===== src/rtl/muldiv_unit.sv =====
// RV32M multiply/divide unit: restoring radix-2 divider and shift-add multiplier.
// Define MULDIV_FAST_MUL_EN to compute multiplies combinationally (single-cycle).
module muldiv_unit #(
    parameter int unsigned XLEN = 32
) (
    input  logic            CLK,
    input  logic            RESET_N,
    input  logic            START,
    input  logic [2:0]      MD_OP,
    input  logic [XLEN-1:0] OPERAND1,
    input  logic [XLEN-1:0] OPERAND2,
    input  logic            FLUSH,
    output logic            BUSY,
    output logic            DONE,
    output logic [XLEN-1:0] RESULT
);
    localparam int unsigned      CNT_W     = $clog2(XLEN);
    localparam int unsigned      PW        = 2 * XLEN;
    localparam logic [CNT_W-1:0] CNT_LAST  = CNT_W'(XLEN - 1);
    localparam logic [XLEN-1:0]  W_MIN_NEG = {1'b1, {(XLEN-1){1'b0}}};
    localparam logic [XLEN-1:0]  W_ONES    = '1;

    typedef enum logic [1:0] {IDLE, CALC, FINISH} state_t;

    state_t           r_state, w_state_nx;
    logic [2:0]       r_op;
    logic [XLEN-1:0]  r_b, r_hi, r_lo, r_result;
    logic             r_neg_res, r_neg_rem, r_busy, r_done;
    logic [CNT_W-1:0] r_cnt;

    logic             w_s1, w_s2, w_neg1, w_neg2, w_div_zero, w_div_ovf, w_early;
    logic [XLEN-1:0]  w_mag1, w_mag2, w_early_res;
    logic [XLEN:0]    w_rem_sh, w_diff, w_sum;
    logic [XLEN-1:0]  w_hi_step, w_lo_step, w_q, w_r, w_fin_res, w_res_nx;
    logic [PW-1:0]    w_prod, w_prod_s;
    logic             w_load_op, w_step, w_load_res;

    // Operand signedness per op: MUL/MULH/DIV/REM s*s, MULHSU s*u, rest u*u
    always_comb begin
        w_s1 = 1'b0;
        w_s2 = 1'b0;
        case (MD_OP)
            3'b000, 3'b001, 3'b100, 3'b110: begin
                w_s1 = 1'b1;
                w_s2 = 1'b1;
            end
            3'b010:  w_s1 = 1'b1;
            default: w_s1 = 1'b0;
        endcase
    end

    assign w_neg1     = w_s1 & OPERAND1[XLEN-1];
    assign w_neg2     = w_s2 & OPERAND2[XLEN-1];
    assign w_mag1     = w_neg1 ? (~OPERAND1 + XLEN'(1)) : OPERAND1;
    assign w_mag2     = w_neg2 ? (~OPERAND2 + XLEN'(1)) : OPERAND2;
    assign w_div_zero = MD_OP[2] & (OPERAND2 == '0);
    assign w_div_ovf  = MD_OP[2] & ~MD_OP[0] & (OPERAND1 == W_MIN_NEG) & (OPERAND2 == W_ONES);

`ifdef MULDIV_FAST_MUL_EN
    logic signed [PW-1:0] w_fx1, w_fx2, w_fprod;
    assign w_fx1   = PW'($signed({w_s1 & OPERAND1[XLEN-1], OPERAND1}));
    assign w_fx2   = PW'($signed({w_s2 & OPERAND2[XLEN-1], OPERAND2}));
    assign w_fprod = w_fx1 * w_fx2;
    assign w_early = w_div_zero | w_div_ovf | ~MD_OP[2];
`else
    assign w_early = w_div_zero | w_div_ovf;
`endif

    // Results that bypass CALC entirely
    always_comb begin
        w_early_res = MD_OP[1] ? '0 : W_MIN_NEG;
        if (w_div_zero)
            w_early_res = MD_OP[1] ? OPERAND1 : W_ONES;
`ifdef MULDIV_FAST_MUL_EN
        if (!MD_OP[2])
            w_early_res = (MD_OP[1:0] == 2'b00) ? w_fprod[XLEN-1:0] : w_fprod[PW-1:XLEN];
`endif
    end

    // One iteration of divide (hi=remainder, lo=quotient) or multiply (hi:lo=product)
    always_comb begin
        w_rem_sh = {r_hi, r_lo[XLEN-1]};
        w_diff   = w_rem_sh - {1'b0, r_b};
        w_sum    = {1'b0, r_hi} + (r_lo[0] ? {1'b0, r_b} : '0);
        if (r_op[2]) begin
            w_hi_step = w_diff[XLEN] ? w_rem_sh[XLEN-1:0] : w_diff[XLEN-1:0];
            w_lo_step = {r_lo[XLEN-2:0], ~w_diff[XLEN]};
        end else begin
            w_hi_step = w_sum[XLEN:1];
            w_lo_step = {w_sum[0], r_lo[XLEN-1:1]};
        end
        w_prod   = {w_hi_step, w_lo_step};
        w_prod_s = r_neg_res ? (~w_prod + PW'(1)) : w_prod;
        w_q      = r_neg_res ? (~w_lo_step + XLEN'(1)) : w_lo_step;
        w_r      = r_neg_rem ? (~w_hi_step + XLEN'(1)) : w_hi_step;
        if (r_op[2])
            w_fin_res = r_op[1] ? w_r : w_q;
        else
            w_fin_res = (r_op[1:0] == 2'b00) ? w_prod_s[XLEN-1:0] : w_prod_s[PW-1:XLEN];
    end

    // Next-state and datapath control
    always_comb begin
        w_state_nx = r_state;
        w_load_op  = 1'b0;
        w_step     = 1'b0;
        w_load_res = 1'b0;
        w_res_nx   = w_fin_res;
        case (r_state)
            IDLE: begin
                if (START && !FLUSH) begin
                    w_load_op = 1'b1;
                    if (w_early) begin
                        w_state_nx = FINISH;
                        w_load_res = 1'b1;
                        w_res_nx   = w_early_res;
                    end else begin
                        w_state_nx = CALC;
                    end
                end
            end
            CALC: begin
                if (FLUSH) begin
                    w_state_nx = IDLE;
                end else begin
                    w_step = 1'b1;
                    if (r_cnt == CNT_LAST) begin
                        w_state_nx = FINISH;
                        w_load_res = 1'b1;
                    end
                end
            end
            FINISH:  w_state_nx = IDLE;
            default: w_state_nx = IDLE;
        endcase
    end

    always_ff @(posedge CLK or negedge RESET_N) begin
        if (!RESET_N) begin
            r_state   <= IDLE;
            r_op      <= '0;
            r_b       <= '0;
            r_hi      <= '0;
            r_lo      <= '0;
            r_neg_res <= 1'b0;
            r_neg_rem <= 1'b0;
            r_cnt     <= '0;
            r_result  <= '0;
            r_busy    <= 1'b0;
            r_done    <= 1'b0;
        end else begin
            r_state <= w_state_nx;
            r_busy  <= (w_state_nx != IDLE);
            r_done  <= (w_state_nx == FINISH);
            if (w_load_op) begin
                r_op      <= MD_OP;
                r_b       <= w_mag2;
                r_hi      <= '0;
                r_lo      <= w_mag1;
                r_neg_res <= w_neg1 ^ w_neg2;
                r_neg_rem <= w_neg1;
                r_cnt     <= '0;
            end else if (w_step) begin
                r_hi  <= w_hi_step;
                r_lo  <= w_lo_step;
                r_cnt <= r_cnt + CNT_W'(1);
            end
            if (w_load_res)
                r_result <= w_res_nx;
        end
    end

    assign BUSY   = r_busy;
    assign DONE   = r_done;
    assign RESULT = r_result;

endmodule

===== config.mk =====
export PLATFORM = asap7
export DESIGN_NAME = muldiv_unit
export DESIGN_NICKNAME = d
export VERILOG_FILES = /design/src/rtl/muldiv_unit.sv
export SDC_FILE = /design/constraint.sdc
export NUM_CORES = 1
export LEC_CHECK = 0
export BUFFER_PORTS_ARGS = -buffer_cell BUFx3_ASAP7_75t_R
export CORE_MARGIN = 1
export CORE_UTILIZATION = 40
export CORNER = TC
export CTS_CLUSTER_DIAMETER = 30
export CTS_CLUSTER_SIZE = 24
export DETAILED_ROUTE_END_ITERATION = 7
export PLACE_DENSITY = 0.67
export REMOVE_ABC_BUFFERS = 1
export SLEW_MARGIN = 20
export SYNTH_ARGS = -nofsm -noshare
export SYNTH_HDL_FRONTEND = slang
export SYNTH_SLANG_ARGS = --single-unit

===== constraint.sdc =====
# times in ps, capacitances in fF
create_clock -name CLK -period 1970 [get_ports CLK]
set_input_delay 492.5 -clock CLK [delete_from_list [all_inputs] [get_ports CLK]]
set_output_delay 492.5 -clock CLK [all_outputs]
set_load 3 [all_outputs]

==> results of run 1 <==
==> sequential cells by signal (all words and copies together), names as in the netlist <==
| signal | count |
|---|---|
| BUSY | 1 |
| DONE | 1 |
| RESULT | 32 |
| r_b | 32 |
| r_cnt | 5 |
| r_hi | 32 |
| r_lo | 32 |
| r_neg_rem | 1 |
| r_neg_res | 1 |
| r_op | 3 |
| r_state | 1 |
==> placed cells by master, fill, tap and decap left out, types with 77 or more instances in the layout <==
master and instances:
OA21x2 179, TIEHIx1 141, OR3x1 111, XNOR2x2 218
AND3x1 129, OR2x2 106, BUFx3 108, AOI21x1 77
AO21x1 208, INVx1 125, AND2x2 177, NAND2x1 102
DFFASRHQNx1 141
==> final cells by class <==
cell class / count / area (um2) / area share
repair buffers: 119 / 11.88 / 0.03896
clock buffers: 19 / 5.686 / 0.01864
clock inverters: 13 / 2.668 / 0.008747
flip-flops and latches: 141 / 53.45 / 0.1752
inverters: 127 / 5.599 / 0.01835
tie cells: 141 / 6.167 / 0.02022
multi-input cells: 1908 / 212.4 / 0.6963
well taps: 246 / 7.173 / 0.02352
==> worst max path at each step <==
| stage | startpoint | end | slack (ps) |
|---|---|---|---|
| finish | OPERAND2[0] | RESULT[25] | 755 |
| global route | OPERAND2[0] | RESULT[25] | 738 |
| CTS | OPERAND2[0] | RESULT[25] | 775 |
| detailed placement | OPERAND2[0] | RESULT[25] | 692 |
| global placement | OPERAND2[0] | RESULT[24] | 706 |
| floorplan | r_op[2] | RESULT[18] | 780 |
==> cell usage after synthesis, types with 8 or more instances <==
master,n,share of area
OR4x1,43,0.015
OAI21x1,41,0.017
OA21x2,179,0.064
OAI22x1,44,0.022
AO31x2,8,0.0065
BUFx2,182,0.046
AOI221x1,9,0.0064
OA22x2,10,0.0051
NAND2x1,102,0.031
XOR2x2,49,0.028
NAND3x1,9,0.0051
AO21x1,208,0.064
AO221x1,45,0.023
AND2x2,177,0.054
AO32x1,19,0.0078
MAJx2,27,0.012
AOI211x1,11,0.0067
AND5x1,16,0.0065
XNOR2x2,218,0.12
INVx1,126,0.019
OR2x2,106,0.032
AND4x1,53,0.019
DFFASRHQNx1,141,0.19
AOI21x1,77,0.031
AO22x1,13,0.0060
AND3x1,129,0.039
OR5x1,23,0.0094
OA211x2,75,0.031
OR3x1,111,0.034
NOR2x1,69,0.021
==> cell families after synthesis <==
family,count (synthesis),share of synthesized area
AO/OA/AOI/OAI,771,0.3103
AND/OR/NAND/NOR,841,0.2694
adder cells (fa/ha/maj),29,0.01383
XOR/XNOR,267,0.1499
buffers and inverters,318,0.06945
other,1,0.0001531
flip-flops,141,0.1871
==> critical path: cells and delay by family <==
kind / cells / cell delay, ps
compound gates: 3 / 70
simple gates: 12 / 599
buf+inv: 3 / 92
==> power breakdown <==
group	total, uW	leakage (uW)	internal (uW)	switching, uW
logic	648	0.208	335	312
clock network	113	0.0108	65.4	48.0
registers	161	0.0244	99.9	61.1
==> stage by stage <==
stage / cell area [um2] / setup WS [ps] / hold slack (ps)
finish: 305.0 / 755.3 / 58.37
global route: 305.0 / 738.3 / 60.36
CTS: 303.7 / 775.4 / 58.59
detailed placement: 295.4 / 692.3 / 59.01
global placement: 295.4 / 705.8 / 57.86
floorplan: 277.6 / 779.7 / 55.09
==> routing by layer <==
metal,vias to the layer above,track usage
M3,1846,0.2213
M5,2,0.01940
M6,2,0
M1,8549,-
M4,167,0.02745
M7,-,0
M2,13331,0.2673
==> run_results.csv, run 1 <==
group,metric,value,unit
placed_design,place_inst,2679,
detailed_routing,route.layer.m2.wl,2905,um
power,p_total,922.4,uW
synthesis,area_of_the_mapped_netlist,285.7,um2
synthesis,asyncSetResetFlopFracSynth,1.000,
detailed_routing,routed_wire_length_per_instance,2.879,um
setup_path,reg2reg_from,"r_hi[11]",
hold_path,worst_hold_path.num_cells,1,
clocking,post_cts_setup_buffer_count,0,
clocking,cts.sinks,141,
setup_path,rrSetupSlack,1058,ps
synthesis,ys.flop_type,"DFFASRHQNx1",
setup_path,arrival,1281,ps
floorplanning,pin_count,105,
grt,grt_pass1_wl,11530,um
detailed_routing,drt_iter0_markers,705,
finish,antenna_cells,0,
clocking,root_buffer,"BUFx8",
setup_path,slowest_delay,66,ps
hold_path,holdCritStartpoint,"RESULT[5]",
hold_path,hold_end,"RESULT[5]",
sta,fmax_achieved,823.2,MHz
grt,grt_max_degree,109,
sta,timing.final.max_slew_violations,0,
clocking,cts_inserted_buffers,17,
detailed_routing,finalWirelength,7813,um
floorplanning,placement_rows,98,
synthesis,synth_unique_cells,46,
finish,syn_to_final_growth,6.751,%
floorplanning,core-area,705.8,um2
floorplanning,floorplan.die.height,28.73,um
clocking,cts.reportedPaths.clkPinSlew,15,ps
detailed_routing,ant_nets,0,
synthesis,synthesis.instances,2368,
setup_path,critical_path.cell_chain,"BUFx3, OR4x1, OR3x1, OR3x1, OR5x1, OR5x1, OR4x1, OR3x1, OR3x1, INVx1, AND4x1, AO21x2, NAND2x1, AND2x4, INVx3, AND3x1, AO32x1, AOI221x1",
synthesis,ys.warnings.count,1,
grt,track_usage,0.1100,
power,max-vdd-ir-drop,1192,uV
placed_design,detailedPlacementHpwl,5771,um
clocking,cts-root-to-sink-buffers,2,
sta,finalSetupTns,0,ps
sta,layout_worst_path_cycle_share,0.6166,
sta,timing.final.setup_violations,0,
detailed_routing,final_routed_drc_violation_total,0,
power,leakage_dissipation,0.2433,uW
placed_design,gp_routability_congestion,0.6283,
hold_path,hold_path.class,"register to register",
floorplanning,chipWidth,28.73,um
power,power_density,3024,nW/um2
setup_path,crit_slowest_cell,"OR5x1",
floorplanning,fp.dieArea,825.2,um2
finish,postLayoutCoreUtil,0.4321,
detailed_routing,average_vias_per_placed_instance,8.805,
clocking,cts_hold_buffers,0,
placed_design,portBuffers,104,
grt,total_congestion_overflow,0,
finish,drive_gt1_frac,0.4169,
run,cap_violations,0,
finish,fill_cells,3504,
synthesis,synth_seq_cells,141,
sta,relSlewSlack,0.2407,
detailed_routing,m3_length,3799,um
detailed_routing,highest-signal-layer,"M7",
setup_path,ff2ff_path_depth,16,
finish,num-nets-final,2528,
detailed_routing,wl_m4,926,um
detailed_routing,dr.pass1.iters,4,
floorplanning,floorplan.initialDensity,0.4048,
setup_path,endpoint_kind,"register",
sta,timing_hold_violations_final,0,
sta,timing_worst_slew_pin_value,243.0,ps
sta,layout_min_cycle_time,1215,ps
finish,finalNonFillerCells,2714,
grt,first_global_vias,20477,
setup_path,path_common_cell,"OR3x1",
setup_path,crit_path_start_kind,"primary input",
clocking,clock_tree_from_tritoncts,"built",
sta,rsz0062_at_grt,"no",
setup_path,critical_path_class,"primary input to register",
sta,worst_clock_skew_on_the_final_layout,8.102,ps
setup_path,crit_path_max_fanout,31,
detailed_routing,route.vias.total,23897,
synthesis,syn_area_per_cell,0.1207,um2
setup_path,critical_path_required,2036,ps
synthesis,portion_of_the_post_synthesis_area_used_by_sequential_elements,0.1871,
setup_path,timing.rr.end,"RESULT[26]",
clocking,ctsResizeCount,0,
status,run_status,"completed",
clocking,clkLatencyLatePin,85,ps
clocking,h-tree-depth,4,
No activity file was read; power rests on OpenSTA's default activity.
==> inputs of run 2 (changes only) <==
==> constraint.sdc (replaced) <==
# times in ps, capacitances in fF
create_clock -name CLK -period 1240 [get_ports CLK]
set_input_delay 310 -clock CLK [delete_from_list [all_inputs] [get_ports CLK]]
set_output_delay 310 -clock CLK [all_outputs]
set_load 3 [all_outputs]
==> run 2 against run 1 <==
  * Cell count hardly changed
  * Register-to-register slack worse by 720 ps
  * Sequential power is 59% higher
  * Critical endpoint unchanged
  * Setup slack worse by 500 ps
  * Cell area is 0.34% lower
  * Routed wire length is 0.22% higher
  * Largest cell class unchanged
  * Sequential share of layout area is 0.060 points higher
  * Power is 59% higher
  * Via count is 0.11% lower
==> run_results.csv, run 2 (same netlist as run 1, synthesis figures left out) <==
group,metric,value,unit
status,run_status,"completed",
sta,worst_clock_skew_on_the_final_layout,16.01,ps
finish,fill_cells,3463,
finish,drive_gt1_frac,0.4174,
placed_design,gp_routability_congestion,0.6263,
clocking,cts-root-to-sink-buffers,2,
sta,timing_hold_violations_final,0,
setup_path,timing.critical_path.to,"RESULT[25]",
setup_path,crit_path_start_kind,"primary input",
floorplanning,core-area,705.8,um2
hold_path,hold_path.class,"register to register",
placed_design,detailedPlacementHpwl,5746,um
setup_path,endpoint_kind,"register",
clocking,cts.sinks,141,
setup_path,arrival,1056,ps
floorplanning,fp.dieArea,825.2,um2
clocking,ctsResizeCount,0,
setup_path,setup.worst_path.start,"OPERAND2[0]",
sta,layout_min_cycle_time,983.4,ps
clocking,cts_hold_buffers,0,
finish,leading_cell_type_in_the_layout_fill_and_taps_excluded,"XNOR2x2",
grt,total_congestion_overflow,0,
setup_path,timing.rr.end,"RESULT[18]",
grt,first_global_vias,20837,
sta,relSlewSlack,0.2349,
clocking,h-tree-depth,4,
sta,rsz0062_at_grt,"no",
clocking,cts.reportedPaths.clkPinSlew,14,ps
placed_design,portBuffers,104,
clocking,clock_tree_from_tritoncts,"built",
grt,grt_pass1_wl,11670,um
setup_path,reg2reg_from,"r_hi[11]",
clocking,post_cts_setup_buffer_count,0,
sta,layout_worst_path_cycle_share,0.7931,
sta,timing.final.max_slew_violations,0,
run,cap_violations,0,
grt,grt_max_degree,109,
detailed_routing,final_routed_drc_violation_total,0,
detailed_routing,dr.pass1.iters,4,
power,max-vdd-ir-drop,1808,uV
clocking,root_buffer,"BUFx8",
finish,num-nets-final,2530,
setup_path,ff2ff_path_depth,16,
power,power_density,4826,nW/um2
setup_path,critical_path_class,"primary input to register",
setup_path,crit_path_max_fanout,31,
clocking,clkLatencyLatePin,91,ps
finish,sequential_cell_area,53.45,um2
floorplanning,floorplan.die.height,28.73,um
detailed_routing,routed_wire_length_per_instance,2.883,um
finish,syn_to_final_growth,6.388,%
sta,fmax_achieved,1017,MHz
floorplanning,placement_rows,98,
detailed_routing,finalWirelength,7830,um
floorplanning,floorplan.initialDensity,0.4048,
setup_path,rrSetupSlack,339,ps
grt,track_usage,0.1110,
detailed_routing,drt_iter0_markers,674,
clocking,cts_inserted_buffers,17,
finish,mostFrequentLayoutCells,"XNOR2x2, AO21x1, OA21x2",
detailed_routing,ant_nets,0,
floorplanning,chipWidth,28.73,um
finish,multi_input_comb_area,212.4,um2
setup_path,critical_path_required,1313,ps
sta,holdWs,58.42,ps
sta,finalSetupTns,0,ps
sta,timing_worst_slew_pin_value,244.8,ps
detailed_routing,route.vias.total,23871,
detailed_routing,average_vias_per_placed_instance,8.789,
finish,antenna_cells,0,
floorplanning,pin_count,105,
sta,timing.final.setup_violations,0,
power,leakage_dissipation,0.2437,uW
run 2: cell types whose count changed in the layout (fill, tap and decap cells not counted), sizes merged:
cell	before	now
INV	134	136
CKINVDC	6	0
BUF	138	144
run 2: worst max-delay path, stage by stage:
cell and delay, ps:
BUFx3 20, OR4x1 45, OR3x1 39, OR3x1 44, OR5x1 64, OR5x1 66
OR4x1 54, OR3x1 41, OR3x1 61, INVx1 19, AND4x1 47, AO21x2 30
NAND2x1 14, AND2x4 50, INVx3 53, AND3x1 36, AO32x1 26, AOI221x1 14
run 2: how the worst min path moves through the flow:
stage	depth (start not counted)	to	start	slack (ps)
6_report	1	r_lo[18]	r_lo[18]	58
5_1_grt	1	r_lo[18]	r_lo[18]	61
4_1_cts	1	r_lo[18]	r_lo[18]	59
3_5_place_dp	1	RESULT[15]	RESULT[15]	59
3_3_place_gp	1	RESULT[15]	RESULT[15]	58
2_1_floorplan	1	RESULT[31]	RESULT[31]	55
run 2: metal layers:
layer / track usage / wire length [um] / up-vias
M5: 0.02735 / 194 / 6
M7: 0.0004041 / 3 / -
M6: 0.0007442 / 7 / 4
M4: 0.02457 / 870 / 156
M2: 0.2681 / 2949 / 13364
M3: 0.2209 / 3805 / 1788
M1: - / - / 8553
run 2: area by class of cell:
cell class | count | area share
Clock buffer | 23 | 0.02043
Clock inverter | 9 | 0.003070
Inverter | 127 | 0.01842
Multi-Input combinational cell | 1908 | 0.6987
Sequential cell | 141 | 0.1758
Tap cell | 246 | 0.02360
Tie cell | 141 | 0.02029
Timing Repair Buffer | 121 | 0.03966
run 2: through the flow:
| stage | utilization | cells | total power [uW] | area [um2] | setup slack (ps) |
|---|---|---|---|---|---|
| floorplan | - | 2317 | 1140 | 277.6 | 49.67 |
| global placement | 0.4187 | 2681 | 1260 | 295.5 | 198.7 |
| detailed placement | 0.4187 | 2681 | 1270 | 295.5 | 190.3 |
| CTS | 0.4288 | 2713 | 1452 | 302.7 | 283.3 |
| global route | 0.4307 | 2716 | 1512 | 304.0 | 246.9 |
| finish | 0.4307 | 2716 | 1467 | 304.0 | 256.6 |
run 2: power by group:
| group | total, uW | leakage (uW) | internal, uW | switching (uW) |
|---|---|---|---|---|
| Sequential | 256 | 0.0244 | 159 | 97.3 |
| Combinational | 1030 | 0.208 | 533 | 498 |
| Clock | 180 | 0.0108 | 109 | 70.5 |
| Total | 1470 | 0.244 | 801 | 666 |
==> inputs of run 3 (changes only) <==
==> constraint.sdc (replaced) <==
# times in ps, capacitances in fF
create_clock -name CLK -period 955 [get_ports CLK]
set_input_delay 238.75 -clock CLK [delete_from_list [all_inputs] [get_ports CLK]]
set_output_delay 238.75 -clock CLK [all_outputs]
set_load 3 [all_outputs]
==> run 3 against run 2 <==
  * Worst hold slack improved by 1.1 ps
  * Setup slack got worse by 180 ps
  * Critical path type unchanged
  * Cell count rose by 0.63%
  * Sequential power rose by 22%
  * Via count rose by 0.33%
  * Clock skew fell by 2.0 ps
  * Highest routed layer is now M6
==> run_results.csv, run 3 (same netlist as run 1, synthesis figures left out) <==
group,metric,value,unit
setup_path,arrival,944,ps
sta,fin_ws,77.91,ps
floorplanning,floorplan.die.height,28.73,um
finish,finalNonFillerCells,2733,
placed_design,detailedPlacementHpwl,5926,um
detailed_routing,wl_m4,906,um
sta,timing.final.setup_violations,0,
setup_path,critical_path_class,"primary input to register",
finish,antenna_cells,0,
finish,postLayoutCoreUtil,0.4332,
grt,grt_pass1_wl,11760,um
placed_design,portBuffers,104,
status,run_status,"completed",
placed_design,gp_routability_congestion,0.6181,
sta,finalSetupTns,0,ps
clocking,cts-root-to-sink-buffers,2,
sta,rsz0062_at_grt,"no",
detailed_routing,m3_length,3896,um
setup_path,slowest_delay,67,ps
detailed_routing,final_routed_drc_violation_total,0,
setup_path,critical_path.cell_chain,"BUFx3, OR4x1, OR3x1, OR3x1, OR5x1, OR5x1, OR4x1, OR3x1, OR3x1, INVx1, AND4x1, AO21x2, NAND2x1, AND2x4, INVx3, AND3x1, AO32x1, AOI221x1",
grt,grt_max_degree,107,
detailed_routing,average_vias_per_placed_instance,8.763,
clocking,post_cts_setup_buffer_count,0,
detailed_routing,drt_iter0_markers,663,
floorplanning,placement_rows,98,
floorplanning,floorplan.initialDensity,0.4048,
finish,fill_cells,3434,
sta,timing_hold_violations_final,0,
clocking,cts.reportedPaths.clkPinSlew,14,ps
detailed_routing,dr.pass1.iters,4,
sta,holdWs,59.55,ps
clocking,clkLatencyLatePin,91,ps
power,power_density,6238,nW/um2
detailed_routing,routed_wire_length_per_instance,2.892,um
finish,leading_cell_type_in_the_layout_fill_and_taps_excluded,"XNOR2x2",
sta,relSlewSlack,0.2307,
grt,total_congestion_overflow,0,
power,leakage_dissipation,0.2454,uW
clocking,root_buffer,"BUFx8",
placed_design,post_place_worst_slack,11.73,ps
sta,fmax_achieved,1140,MHz
clocking,h-tree-depth,4,
detailed_routing,ant_nets,0,
finish,mostFrequentLayoutCells,"XNOR2x2, AO21x1, OA21x2",
finish,syn_to_final_growth,7.001,%
setup_path,path_common_cell,"OR3x1",
clocking,cts.sinks,141,
sta,layout_worst_path_cycle_share,0.9184,
detailed_routing,highest-signal-layer,"M6",
finish,num-nets-final,2547,
floorplanning,chipWidth,28.73,um
clocking,ctsResizeCount,0,
grt,first_global_vias,20678,
sta,timing_worst_slew_pin_value,246.2,ps
detailed_routing,route.vias.total,23950,
setup_path,crit_path_start_kind,"primary input",
power,max-vdd-ir-drop,2770,uV
clocking,cts_hold_buffers,0,
floorplanning,fp.dieArea,825.2,um2
setup_path,crit_path_max_fanout,31,
sta,layout_min_cycle_time,877.1,ps
placed_design,place_inst,2698,
grt,track_usage,0.1122,
sta,worst_clock_skew_on_the_final_layout,14.04,ps
clocking,clock_tree_from_tritoncts,"built",
setup_path,crit_slowest_cell,"OR5x1",
floorplanning,pin_count,105,
setup_path,endpoint_kind,"register",
clocking,cts_inserted_buffers,17,
detailed_routing,finalWirelength,7905,um
floorplanning,core-area,705.8,um2
hold_path,hold_path.class,"register to register",
detailed_routing,route.layer.m2.wl,2938,um
sta,timing.final.max_slew_violations,0,
finish,drive_gt1_frac,0.4214,
setup_path,critical_path_required,1022,ps
run,cap_violations,0,
## run 3: final cells by class
cell class / count / area (um2) / share of cell area
inverters: 127 / 5.599 / 0.01831
repair buffers: 138 / 13.43 / 0.04392
clock inverters: 15 / 2.216 / 0.007248
flip-flops and latches: 141 / 53.45 / 0.1748
tie cells: 141 / 6.167 / 0.02017
well taps: 246 / 7.173 / 0.02346
clock buffers: 17 / 5.307 / 0.01736
multi-input cells: 1908 / 212.4 / 0.6947
## run 3: routing by layer
layer,vias up,global-route usage
M7,-,0
M6,0,0
M5,4,0.02224
M4,130,0.02327
M3,1832,0.2265
M2,13397,0.2740
M1,8587,-
## run 3: per-stage QoR
step,total power (uW),instance area [um2]
finish,1907,305.7
global route,1966,305.7
CTS,1885,304.4
detailed placement,1656,296.9
global placement,1644,296.9
floorplan,1480,277.6
## run 3: worst max-delay path: cells and delay by family
| family | cells | cell delay (ps) |
|---|---|---|
| AND/OR/NAND/NOR | 12 | 527 |
| buffers and inverters | 3 | 84 |
| AO/OA/AOI/OAI | 3 | 74 |
## run 3: power by group
group	internal, uW	total (uW)	leakage, uW	switching [uW]
Clock	128	227	0.0104	98.9
Combinational	697	1370	0.211	671
Sequential	206	312	0.0244	106
## run 3: worst paths after layout
kind                              from    endpoint  cells after the start  slack, ps
setup / recovery           OPERAND2[0]  RESULT[25]                     18         78
max in group asynchronous      RESET_N    r_hi[17]                      3        609
min in group asynchronous      RESET_N    r_lo[10]                      1        171
setup reg to reg                r_b[0]  RESULT[25]                     19        125
hold reg to reg               r_lo[18]    r_lo[18]                      1         60
hold / removal                r_lo[18]    r_lo[18]                      1         60
